[src/rtl/bloqueio_pkg.sv]
// -----------------------------------------------------------------------------
// bloqueio_pkg
// Shared definitions for the lockout controller of the lock datapath:
//   - estado_t: lockout state machine encoding (LIVRE / BLOQUEIO)
//   - default attempt limit and lockout duration
//   - widths of the attempt counter and the remaining-time counter
// -----------------------------------------------------------------------------
package bloqueio_pkg;

    typedef enum logic {
        LIVRE    = 1'b0,
        BLOQUEIO = 1'b1
    } estado_t;

    localparam int MAX_TENTATIVAS_PADRAO = 3;
    localparam int TEMPO_BLOQUEIO_PADRAO = 1000;

    localparam int LARGURA_TENTATIVAS = 3;
    localparam int LARGURA_TEMPO      = 16;

endpackage

[src/rtl/detector_borda.sv]
// -----------------------------------------------------------------------------
// detector_borda
// Rising-edge detector: compares the input against a registered copy of itself
// taken one clock earlier.
// Ports:
//   clk_div : clock, rising edge
//   rst_n   : synchronous active-low reset (clears the delayed copy)
//   sinal   : level to watch
//   borda   : high during the cycle in which sinal is 1 and was 0 one cycle ago
// -----------------------------------------------------------------------------
module detector_borda (
    input  logic clk_div,
    input  logic rst_n,
    input  logic sinal,
    output logic borda
);

    logic sinal_q;
    logic sinal_d;

    always_comb begin
        sinal_d = sinal;
    end

    always_ff @(posedge clk_div) begin
        if (!rst_n) begin
            sinal_q <= 1'b0;
        end else begin
            sinal_q <= sinal_d;
        end
    end

    assign borda = sinal & ~sinal_q;

endmodule

[src/rtl/controle_bloqueio.sv]
// -----------------------------------------------------------------------------
// controle_bloqueio
// Sits between the enter synchronizer and the Moore lock FSM. Counts
// consecutive ERROR rising edges; after MAX_TENTATIVAS of them it locks out the
// enter request for TEMPO_BLOQUEIO cycles. An OPEN rising edge clears the count.
// Ports:
//   clk_div        : single clock, rising edge
//   rst_n          : synchronous active-low reset
//   sinc_enter     : synchronized enter request
//   ERROR          : error level from the lock FSM
//   OPEN           : open/success level from the lock FSM
//   enter_liberado : enter forwarded to the lock FSM (registered, gated by lockout)
//   BLOQUEADO      : high while lockout is active
//   tentativas     : current consecutive-error count
//   tempo_restante : remaining lockout cycles, 0 outside lockout
// -----------------------------------------------------------------------------
module controle_bloqueio
    import bloqueio_pkg::*;
#(
    parameter int MAX_TENTATIVAS = MAX_TENTATIVAS_PADRAO,
    parameter int TEMPO_BLOQUEIO = TEMPO_BLOQUEIO_PADRAO
) (
    input  logic                          clk_div,
    input  logic                          rst_n,
    input  logic                          sinc_enter,
    input  logic                          ERROR,
    input  logic                          OPEN,
    output logic                          enter_liberado,
    output logic                          BLOQUEADO,
    output logic [LARGURA_TENTATIVAS-1:0] tentativas,
    output logic [LARGURA_TEMPO-1:0]      tempo_restante
);

    localparam logic [LARGURA_TENTATIVAS-1:0] TENT_MAX     = LARGURA_TENTATIVAS'(MAX_TENTATIVAS);
    localparam logic [LARGURA_TENTATIVAS-1:0] TENT_LIMIAR  = LARGURA_TENTATIVAS'(MAX_TENTATIVAS - 1);
    localparam logic [LARGURA_TEMPO-1:0]      TEMPO_CARGA  = LARGURA_TEMPO'(TEMPO_BLOQUEIO);

    estado_t                        estado_q, estado_d;
    logic [LARGURA_TENTATIVAS-1:0]  tent_q, tent_d;
    logic [LARGURA_TEMPO-1:0]       tempo_q, tempo_d;
    logic                           enter_q, enter_d;

    logic borda_error;
    logic borda_open;
    logic inicia_bloqueio;
    logic fim_bloqueio;

    // The edge detectors keep tracking during lockout, so a level that is
    // already high when lockout ends is not seen as a new edge.
    detector_borda u_borda_error (
        .clk_div (clk_div),
        .rst_n   (rst_n),
        .sinal   (ERROR),
        .borda   (borda_error)
    );

    detector_borda u_borda_open (
        .clk_div (clk_div),
        .rst_n   (rst_n),
        .sinal   (OPEN),
        .borda   (borda_open)
    );

    // OPEN has priority over ERROR when both rise together.
    assign inicia_bloqueio = (estado_q == LIVRE) && borda_error && !borda_open
                             && (tent_q == TENT_LIMIAR);

    // "<= 1" rather than "== 1" so a zero count can never hold the lock forever.
    assign fim_bloqueio = (estado_q == BLOQUEIO) && (tempo_q <= LARGURA_TEMPO'(1));

    // State register
    always_ff @(posedge clk_div) begin
        if (!rst_n) begin
            estado_q <= LIVRE;
        end else begin
            estado_q <= estado_d;
        end
    end

    // Next-state logic
    always_comb begin
        estado_d = estado_q;
        case (estado_q)
            LIVRE:    if (inicia_bloqueio) estado_d = BLOQUEIO;
            BLOQUEIO: if (fim_bloqueio)    estado_d = LIVRE;
            default:  estado_d = LIVRE;
        endcase
    end

    // Datapath next values
    always_comb begin
        tent_d  = tent_q;
        tempo_d = tempo_q;
        enter_d = 1'b0;
        case (estado_q)
            LIVRE: begin
                tempo_d = '0;
                if (borda_open) begin
                    tent_d = '0;
                end else if (inicia_bloqueio) begin
                    tent_d  = TENT_MAX;
                    tempo_d = TEMPO_CARGA;
                end else if (borda_error && (tent_q < TENT_LIMIAR)) begin
                    tent_d = tent_q + LARGURA_TENTATIVAS'(1);
                end
                // Enter is suppressed already in the first lockout cycle.
                enter_d = inicia_bloqueio ? 1'b0 : sinc_enter;
            end
            BLOQUEIO: begin
                if (fim_bloqueio) begin
                    tempo_d = '0;
                    tent_d  = '0;
                end else begin
                    tempo_d = tempo_q - LARGURA_TEMPO'(1);
                end
            end
            default: begin
                tent_d  = '0;
                tempo_d = '0;
            end
        endcase
    end

    always_ff @(posedge clk_div) begin
        if (!rst_n) begin
            tent_q  <= '0;
            tempo_q <= '0;
            enter_q <= 1'b0;
        end else begin
            tent_q  <= tent_d;
            tempo_q <= tempo_d;
            enter_q <= enter_d;
        end
    end

    // Output logic
    always_comb begin
        BLOQUEADO      = (estado_q == BLOQUEIO);
        enter_liberado = enter_q;
        tentativas     = tent_q;
        tempo_restante = tempo_q;
    end

endmodule

[config.mk]
export PLATFORM = ihp-sg13g2
export DESIGN_NAME = controle_bloqueio
export DESIGN_NICKNAME = d
export VERILOG_FILES = /design/src/rtl/bloqueio_pkg.sv /design/src/rtl/detector_borda.sv /design/src/rtl/controle_bloqueio.sv
export SDC_FILE = /design/constraint.sdc
export NUM_CORES = 1
export LEC_CHECK = 0
export ABC_CLOCK_PERIOD_IN_PS = 1250
export BUFFER_PORTS_ARGS = -buffer_cell sg13g2_buf_2
export CELL_PAD_IN_SITES_DETAIL_PLACEMENT = 1
export CELL_PAD_IN_SITES_GLOBAL_PLACEMENT = 2
export CORE_MARGIN = 20
export CORE_UTILIZATION = 35
export CTS_BUF_LIST = sg13g2_buf_4 sg13g2_buf_8 sg13g2_buf_16
export DETAILED_ROUTE_END_ITERATION = 6
export PLACE_DENSITY = 0.76
export REMOVE_ABC_BUFFERS = 1
export SLEW_MARGIN = 20
export SYNTH_ARGS = -nofsm -noshare
export SYNTH_HDL_FRONTEND = slang
export SYNTH_SLANG_ARGS = --single-unit
[constraint.sdc]
create_clock -name clk_div -period 1.25 [get_ports clk_div]
set_input_delay 0.0625 -clock clk_div [delete_from_list [all_inputs] [get_ports clk_div]]
set_output_delay 0.0625 -clock clk_div [all_outputs]
set_load 0.005 [all_outputs]
# After elaboration in Yosys (flattened, before gate mapping)
# Index checks and enable logic that the tools add are counted.
# classes
addsub	2
order_cmp	2
eq_ne	3
mux	12
bitwise_logic	6
n_reduce_logical	8
# op_table
op	count
case mux 16 bit (2 select lines)	1
2-to-1 mux 10 bit	2
<= comparator 16 x 1 -> 1 bit, second input constant	1
2-to-1 mux 16 bit	1
subtractor 16 x 1 -> 16 bit, second input constant	1
2-to-1 mux 3 bit	4
case mux 3 bit (2 select lines)	1
logical AND 1 bit	5
!= test 4 x 3 -> 1 bit, second input constant	1
NOT 1 bit	4
adder 3 x 1 -> 3 bit, second input constant	1
== test 3 x 2 -> 1 bit, second input constant	1
< comparator 3 x 2 -> 1 bit, second input constant	1
OR reduction 3 bit	1
bitwise AND 1 bit	2
2-to-1 mux 1 bit	2
!= test 2 x 1 -> 1 bit, second input constant	1
case mux 1 bit (2 select lines)	1
AND reduction 2 bit	1
zero test 1 bit	1
# totals
reg_bits	23
in_bits	5
output_inout_bits	21
wordCells	39

# Longest topological paths before layout
# Gate-level depths: netlist (run 1).
# depth
word_depth	8
ltp_mapped	7
depth_no_buf	5

# Hierarchy
# From an unflattened synthesis (run 1), not the netlist that was laid out.
# unflattened
cells_unflattened	111
hier_area_um2	2075.6
# modules_own_cells
mod	n_inst	cells_each	area_per_inst_um2	seq_area_each_um2
controle_bloqueio	1	103	1919.6	1028.8
detector_borda	2	4	78.0	49.0

# Worst setup path after synthesis (run 1)
# No wires, ideal clock.
# synth_timing
path_kind	register -> register
start	register tempo_q[1], in the netlist tempo_restante[1]
end	register tempo_q[14], in the netlist tempo_restante[14]
setup_time_ns	0.120
t_arrival_ns	0.948
required_time_ns	1.130
setup_slack_ns	0.182
path_stages_with_launch	6
path_buffers	0
synth_period_minus_slack_ns	1.068
path_cell_list	dfrbpq_1 > nor4_2 > and4_1 > nand3b_1 > xor2_1 > nor2_2
# synth_between
elab_chain_len	4
elab_cells_between_ends	5
classes_between	add/sub (1); order compare (1); mux (2); reduce/logical (1)
# synth_lines
item	line_no	source
start, declared	controle_bloqueio.sv:40	logic [LARGURA_TEMPO-1:0] tempo_q, tempo_d;
start signal, assigned	controle_bloqueio.sv:131	tempo_q <= tempo_d;
<= comparator 16 x 1 -> 1 bit	controle_bloqueio.sv:69	assign fim_bloqueio = (estado_q == BLOQUEIO) && (tempo_q <= LARGURA_TEMPO'(1));
logical AND 1 bit	controle_bloqueio.sv:69	
2-to-1 mux 16 bit (*)	controle_bloqueio.sv:110	if (fim_bloqueio) begin
case mux 16 bit (2 select lines) (*)	controle_bloqueio.sv:95	case (estado_q)
# Every way passes the cells marked *; elsewhere a longest branch is shown, timed or not.
# A chain may end at the register's enable or synchronous reset.

# Final worst setup path (run 1)
# layout_timing
start	register tempo_q[7], in the netlist tempo_restante[7]
end	register tent_q[1], in the netlist tentativas[1]
# layout_between
elab_chain_len	4
# layout_lines
item	line_no	source
<= comparator 16 x 1 -> 1 bit	controle_bloqueio.sv:69	
logical AND 1 bit	controle_bloqueio.sv:69	
!= test 2 x 1 -> 1 bit (no line)	--	
AND reduction 2 bit (no line)	--	
end signal, assigned	controle_bloqueio.sv:130	tent_q <= tent_d;
end, declared	controle_bloqueio.sv:39	logic [LARGURA_TENTATIVAS-1:0] tent_q, tent_d;
# Every way passes these cells.

==> metrics.cfg, run 1 <==
[status]
status=finished, final reports clean

[sta]
slew_headroom_pct=88.5
whs_ps=24.1
finalHoldViolCount=0
tightestPinTransition_ps=288
layout_setup_ws_ps=80.2
slew_viol_final=0
fin_crit_sh_pct=93.6
setup_violations=0
min_period_ps=1170
fin_worst_skew_ps=3.20
rsz0062_at_grt=yes
drv_fanout=0
max_freq_mhz=855

[drt]
wl_per_cell_um=22.9
drt_iter0_markers=26
drc=0
dr.pass1.iters=4
viasPerCell=5.16
ant_nets=0
vias=872
drt-total-wl_mm=3.87

[global_route]
grtUsageTotal_pct=4.48
grt_max_degree=9
grt_pass1_wl_mm=6.16
antenna_found_initial=0
overflow=0
grt_pass1_vias=943

[synth]
syn_area_mm2=0.00196
ys_top_cells_by_count=dfrbpq_1 (23), a21oi_1 (9), inv_1 (9), nor2_1 (9), o21ai_1 (9)
synth.area.top_cells=dfrbpq_1 (57%), a21oi_1 (4.2%), o21ai_1 (4.2%)
postSynthCellCount=109
ys.flop_type=dfrbpq_1
synth_warnings=1
ys_seq_area_share_pct=57.5
yosysMostFrequentCell=dfrbpq_1
syn_area_per_cell_um2=18.0
synth_top_area_share_pct=57.5
synth_cell_types=23
ys_seq_elements=23
post-synth-top-area-cell=dfrbpq_1

[worst_setup_path]
worstSetupStartpointType=flop
end_kind=flop
worstPathRequired_ps=1310
rr_worst_depth=6
r2r_slack_ps=80
r2r-end=tentativas[1]$_SDFFE_PN0P_
cp_slowest_cell=dfrbpq_1
r2r_start=tempo_restante[7]$_SDFF_PN0_
arrival_ps=1230
path_cells=nor4_2, nand4_1, and2_2, buf_2, nand3b_1, a21oi_1
critical_path_class=reg2reg
cp_slowest_stage_delay_ps=210
cp_max_fo=5

[place]
gp_congestion=0.507
port_buffers=25
placed_area_mm2=0.00239
placed_cells=161
dp_slack_ps=76.2
hpwl_mm=3.12

[cells_and_area]
diodes=0
final_cell_count_no_fill=169
stdcell_area_mm2=0.00251
area_delta_synth_final_pct=27.9
fill_cells=385
drive_above_1_share_pct=23.7
nets=175

[cts]
cts.sink_count=23
insertion_delay_ps=190
cts_root_buffer=buf_4
ctsHoldBuffers=0
clkSlewWorstSetupHoldPaths_ps=40
ctsHtreeMaxLevel=2
numCtsBuffers=5
cts_tree=done
clockBufferDepth=2

[die]
initial_core_util_pct=36.7
die_area_mm2=0.0132
n_tap_cell=0
die_h_um=115
fp.dieW_um=115
core_region_area_mm2=0.00534
rows=19
ios=26

[power_and_ir_drop]
sw_frac_of_total_pct=13.8
seq_power_share_pct=74.2
p_switching_w=0.000186
p_comb_share_pct=2.7
ir_drop_mv=2.85
powerDensity_mw_per_mm2=539
pwr-share-clk_pct=23.0
p_leak_nw=172
intPower_w=0.00116

[hold_path]
min_from=ERROR
hold_path_depth=2
hold_end=u_borda_error.sinal_q$_SDFF_PN0_
hold_path.class=in2reg

[run]
drv_cap=0

==> area by class of cell <==
cell class / instances / area (µm²) / share of cell area [%]
clock inverters: 1 / 5.44 / 0.217
repair buffers: 36 / 325 / 13.0
flip-flops and latches: 23 / 1130 / 45.0
tie cells: 23 / 167 / 6.66
inverters: 9 / 49.0 / 1.96
multi-input cells: 72 / 758 / 30.3
clock buffers: 5 / 72.6 / 2.90
==> sequential cells by signal (all words and copies together) (netlist names) <==
signal / cells
enter_liberado: 1
u_borda_open.sinal_q: 1
tempo_restante: 16
u_borda_error.sinal_q: 1
tentativas: 3
BLOQUEADO: 1
==> through the flow <==
| stage | power, W | setup TNS [ps] | utilization (%) |
|---|---|---|---|
| floorplan | 0.00104 | 0 | - |
| detailed placement | 0.00105 | 0 | 44.7 |
| global route | 0.00140 | -21.6 | 46.9 |
| global placement | 0.00105 | 0 | 44.7 |
| CTS | 0.00136 | 0 | 46.1 |
| finish | 0.00135 | 0 | 46.9 |
==> worst max path at each step <==
stage | from | endpoint | cells past startpoint
floorplan | tempo_restante[1]$_SDFF_PP0_ | tempo_restante[14]$_SDFF_PP0_ | 5
global placement | tempo_restante[0]$_SDFF_PP0_ | tempo_restante[14]$_SDFF_PP0_ | 5
detailed placement | tempo_restante[0]$_SDFF_PP0_ | tempo_restante[14]$_SDFF_PP0_ | 5
CTS | tempo_restante[0]$_SDFF_PP0_ | tempo_restante[14]$_SDFF_PP0_ | 5
global route | tempo_restante[1]$_SDFF_PP0_ | tempo_restante[5]$_SDFF_PN0_ | 6
finish | tempo_restante[7]$_SDFF_PN0_ | tentativas[1]$_SDFFE_PN0P_ | 6
==> what timing repair did <==
action                                  in CTS  in global routing
endpoints found under the setup margin       0                 12
setup buffers                                0                  2
resized for setup                            0                  5
hold endpoints to repair                     0                  0
==> layout by cell type, fill, tap and decap left out, drive strengths merged <==
cell type | synthesis | layout
nor4 | 5 | 5
nand2b | 3 | 3
nand3b | 2 | 2
nand3 | 1 | 1
tiehi | 1 | 23
nand4 | 1 | 1
buf | 4 | 41
and2 | 4 | 4
nand2 | 6 | 6
nor2 | 10 | 10
nor2b | 4 | 4
and4 | 2 | 2
xnor2 | 4 | 4
a21oi | 9 | 9
dfrbpq | 23 | 23
or4 | 1 | 1
o21ai | 9 | 9
xor2 | 5 | 5
nor3 | 6 | 6
inv | 9 | 10
==> power by group through the flow <==
stage          clock network [W]  logic (W)  registers [W]
3_3_place_gp                   0  0.0000350        0.00102
4_1_cts                 0.000327  0.0000359        0.00100
6_report                0.000311  0.0000371        0.00100
2_1_floorplan                  0  0.0000213        0.00102
3_5_place_dp                   0  0.0000357        0.00102
5_1_grt                 0.000351  0.0000426        0.00100
==> cell families (layout without fill, tap and decap cells) <==
logic type                after synthesis  in the layout  synth area share (%)
and+or+nand+nor                        45             45                  22.4
buffers and inverters                  13             51                  4.72
AOI/OAI and AO/OA                      18             18                  8.33
DFF                                    23             23                  57.5
xor gates and xnor gates                9              9                  6.67
other                                   1             23                 0.370
==> critical path: cells and delay by family (launching register included) <==
kind / cells / cell delay, ps
AOI/OAI and AO/OA: 1 / 120
buffers and inverters: 1 / 90
and+or+nand+nor: 4 / 610
DFF: 1 / 210
==> layer usage <==
layer | part of all wire [%] | global-route usage (%) | wire length, µm
Metal4 | 1.6 | 0 | 63
Metal2 | 60 | 12.2 | 2330
Metal5 | 0 | 0 | 0
Metal3 | 38 | 6.43 | 1480
No activity file was read; power rests on OpenSTA's default activity.
==> run 2, diff against run 1 <==
--- a/config.mk
+++ b/config.mk
@@ -10,7 +10,7 @@
 export CELL_PAD_IN_SITES_DETAIL_PLACEMENT = 1
 export CELL_PAD_IN_SITES_GLOBAL_PLACEMENT = 2
 export CORE_MARGIN = 20
-export CORE_UTILIZATION = 35
+export CORE_UTILIZATION = 36
 export CTS_BUF_LIST = sg13g2_buf_4 sg13g2_buf_8 sg13g2_buf_16
 export DETAILED_ROUTE_END_ITERATION = 6
 export PLACE_DENSITY = 0.76
@@ -18,4 +18,5 @@
 export SLEW_MARGIN = 20
 export SYNTH_ARGS = -nofsm -noshare
 export SYNTH_HDL_FRONTEND = slang
+export SYNTH_HIERARCHICAL = 1
 export SYNTH_SLANG_ARGS = --single-unit
==> run 2 against run 1 <==
  * Sequential share of layout area fell by 0.93 points
  * Sequential power about the same
  * Clock power fell by 3%
  * Critical path depth shrank 1
  * Worst hold slack better by 2.1 ps
  * Synthesized area up 5.9%
  * First-iteration DRC count is 88% higher
  * Via count up 2.2%
  * Power fell by 0.11%
  * Setup slack gained 84 ps
  * Register-to-register slack gained 80 ps
  * Largest cell class unchanged
==> metrics.cfg, run 2 <==
[cells_and_area]
area_delta_synth_final_pct=23.1
stdcell_area_mm2=0.00255  ; +2.0%
final_cell_mix=buf_2 (27), dfrbpq_1 (23), tiehi (23)
drive_above_1_share_pct=28.8  ; +5.2 points
diodes=0  ; unchanged
nets=176  ; +0.57%
final_cell_count_no_fill=170  ; +0.59%
largest_reg_flops=16  ; unchanged
fill_cells=393  ; +2.1%
layout_commonest_cell=buf_2

[sta]
drv_fanout=0  ; unchanged
fin_worst_skew_ps=3.23  ; +0.0338 ps
finalSetupTns_ps=0  ; unchanged
setup_violations=0  ; unchanged
max_freq_mhz=921  ; +7.8%
slew_viol_final=0  ; unchanged
slew_headroom_pct=90.0  ; +1.5 points
finalHoldViolCount=0  ; unchanged
rsz0062_at_grt=no
fin_crit_sh_pct=86.8  ; -6.8 points
tightestPinTransition_ps=250  ; -37.4 ps
min_period_ps=1090  ; -84.5 ps

[synth]
syn_area_per_cell_um2=18.7  ; +4.0%
ys_seq_area_share_pct=54.3  ; -3.2 points
synth_warnings=5  ; +4
ys_top_cells_by_count=dfrbpq_1 (23), o21ai_1 (12), nor2_1 (7), nor3_1 (6), nor2_2 (5)
syn_area_mm2=0.00208  ; +5.9%
yosysMostFrequentCell=dfrbpq_1
synth.area.top_cells=dfrbpq_1 (54%), o21ai_1 (5.2%), xnor2_1 (2.8%)
synth_cell_types=33  ; +43%
post-synth-top-area-cell=dfrbpq_1
synth_top_area_share_pct=54.3  ; -3.2 points
postSynthCellCount=111  ; +1.8%
ys_seq_elements=23  ; unchanged
ys.flop_type=dfrbpq_1

[drt]
wl_per_cell_um=23.3  ; +1.7%
dr.pass1.iters=4  ; unchanged
ant_nets=0  ; unchanged
viasPerCell=5.24  ; +1.6%
drc=0  ; unchanged
drt-total-wl_mm=3.96  ; +2.3%
drt_iter0_markers=49  ; +88%
vias=891  ; +2.2%

[global_route]
antenna_found_initial=0  ; unchanged
grt_pass1_wl_mm=6.41  ; +4.0%
grtUsageTotal_pct=4.35  ; -0.13 points
grt_pass1_vias=944  ; +0.11%
overflow=0  ; unchanged
grt_max_degree=9  ; unchanged

[power_and_ir_drop]
sw_frac_of_total_pct=13.4  ; -0.37 points
p_leak_nw=174  ; +1.1%
p_switching_w=0.000181  ; -2.8%
p_comb_share_pct=3.1  ; +0.4 points
intPower_w=0.00117  ; +0.32%
seq_power_share_pct=74.5  ; +0.3 points
pwr-share-clk_pct=22.4  ; -0.6 points
ir_drop_mv=2.69  ; -5.7%
power.total_w=0.00135  ; -0.11%
powerDensity_mw_per_mm2=528  ; -2.0%

[worst_setup_path]
worstSetupStartpointType=flop
rr_worst_depth=5  ; -1
cp_max_fo=7  ; +2
end_kind=flop
critical_path_class=reg2reg
path_cells=nor4_2, nand4_1, buf_2, xor2_1, nor2_1
r2r-end=tempo_restante[14]$_SDFF_PP0_
cp_slowest_cell=nor4_2
arrival_ps=1150  ; -80 ps
cp_slowest_stage_delay_ps=280  ; +70 ps
r2r_start=tempo_restante[0]$_SDFF_PP0_
r2r_slack_ps=160  ; +80 ps
worstPathRequired_ps=1320  ; about the same

[status]
status=finished, final reports clean

[hold_path]
min_from=OPEN
hold_end=u_borda_open/sinal_q$_SDFF_PN0_
hold_path_depth=2  ; unchanged
hold_path.class=in2reg

[die]
rows=19  ; unchanged
n_tap_cell=0  ; unchanged
initial_core_util_pct=38.4  ; +1.7 points
fp.dieW_um=116  ; +0.96%
die_h_um=116  ; +0.96%
core_region_area_mm2=0.00541  ; +1.3%
die_area_mm2=0.0134  ; +1.9%
ios=26  ; unchanged

[cts]
ctsHtreeMaxLevel=2  ; unchanged
clockBufferDepth=2  ; unchanged
cts_tree=done
cts_setup_buffers=0  ; unchanged
ctsHoldBuffers=0  ; unchanged
cts.sink_count=23  ; unchanged
insertion_delay_ps=190  ; about the same
cts_root_buffer=buf_4
numCtsBuffers=5  ; unchanged
clkSlewWorstSetupHoldPaths_ps=40  ; about the same
cts_resized=0  ; unchanged

[run]
drv_cap=0  ; unchanged

[place]
placed_area_mm2=0.00244  ; +2.2%
placed_cells=160  ; -0.62%
gp_congestion=0.509  ; +0.53%
port_buffers=25  ; unchanged
hpwl_mm=3.24  ; +3.8%

run 2: cell count changes in the layout (fill, tap and decap cells not counted), moves of 3 or more:
cell,change
nor2_2,+4
o21ai_1,+3
a21oi_1,-5
buf_1,-3
nand2_1,-3
buf_4,+3
nand3_1,+3
inv_1,-5
run 2: power groups by stage:
| stage | combinational (W) | sequential, W | clock (W) |
|---|---|---|---|
| after detailed placement | 0.0000399 | 0.00102 | 0 |
| final | 0.0000419 | 0.00101 | 0.000303 |
| after global routing | 0.0000485 | 0.00100 | 0.000335 |
| after CTS | 0.0000400 | 0.00100 | 0.000311 |
| after floorplan | 0.0000244 | 0.00102 | 0 |
| after global placement | 0.0000390 | 0.00102 | 0 |
run 2: area by class of cell:
| cell class | instances | area (µm²) | share of cell area, % |
|---|---|---|---|
| sequential | 23 | 1130 | 44.1 |
| multi-input combinational | 78 | 829 | 32.5 |
| timing repair buffer | 36 | 332 | 13.0 |
| tie | 23 | 167 | 6.53 |
| clock buffer | 5 | 72.6 | 2.84 |
| inverter | 4 | 21.8 | 0.852 |
| clock inverter | 1 | 5.44 | 0.213 |
run 2: cell families (layout without fill, tap and decap cells):
| logic type | Yosys count | in the layout | synth area share [%] |
|---|---|---|---|
| AOI/OAI and AO/OA | 20 | 20 | 9.61 |
| other | 3 | 23 | 1.05 |
| buffers and inverters | 7 | 46 | 4.72 |
| and+or+nand+nor | 51 | 51 | 25.4 |
| xor gates and xnor gates | 7 | 7 | 4.90 |
| DFF | 23 | 23 | 54.3 |
run 2: worst max-delay path by stage:
stage	start	to	slack [ps]	depth (start not counted)
6_report	tempo_restante[0]$_SDFF_PP0_	tempo_restante[14]$_SDFF_PP0_	160	5
5_1_grt	tempo_restante[0]$_SDFF_PP0_	tempo_restante[6]$_SDFF_PN0_	50	4
2_1_floorplan	tempo_restante[1]$_SDFF_PP0_	tentativas[0]$_SDFFE_PN0P_	8	4
3_3_place_gp	tempo_restante[0]$_SDFF_PP0_	tempo_restante[12]$_SDFF_PP0_	50	4
4_1_cts	tempo_restante[0]$_SDFF_PP0_	tempo_restante[12]$_SDFF_PP0_	20	4
3_5_place_dp	tempo_restante[0]$_SDFF_PP0_	tempo_restante[12]$_SDFF_PP0_	30	4
run 2: stage by stage:
step                      worst slack [ps]  hold slack [ps]  utilization, %
after floorplan                       7.63              147               -
after detailed placement              31.1              224            45.1
after CTS                             24.4             20.3            46.5
after global placement                54.1              221            45.1
after global routing                  53.8             11.5            47.2
final                                  165             26.2            47.2
run 2: critical path: cells and delay by family, from the launching register on:
family | cells | cell delay [ps]
AND/OR/NAND/NOR | 3 | 500
flip-flops | 1 | 240
XOR/XNOR | 1 | 100
buffers and inverters | 1 | 120
run 2: metal layers:
| layer | GRT usage [%] | routed length, µm | vias to the layer above |
|---|---|---|---|
| Metal1 | - | - | 501 |
| Metal2 | 11.5 | 2260 | 386 |
| Metal3 | 6.59 | 1680 | 4 |
| Metal4 | 0 | 17 | 0 |
| Metal5 | 0 | 0 | - |
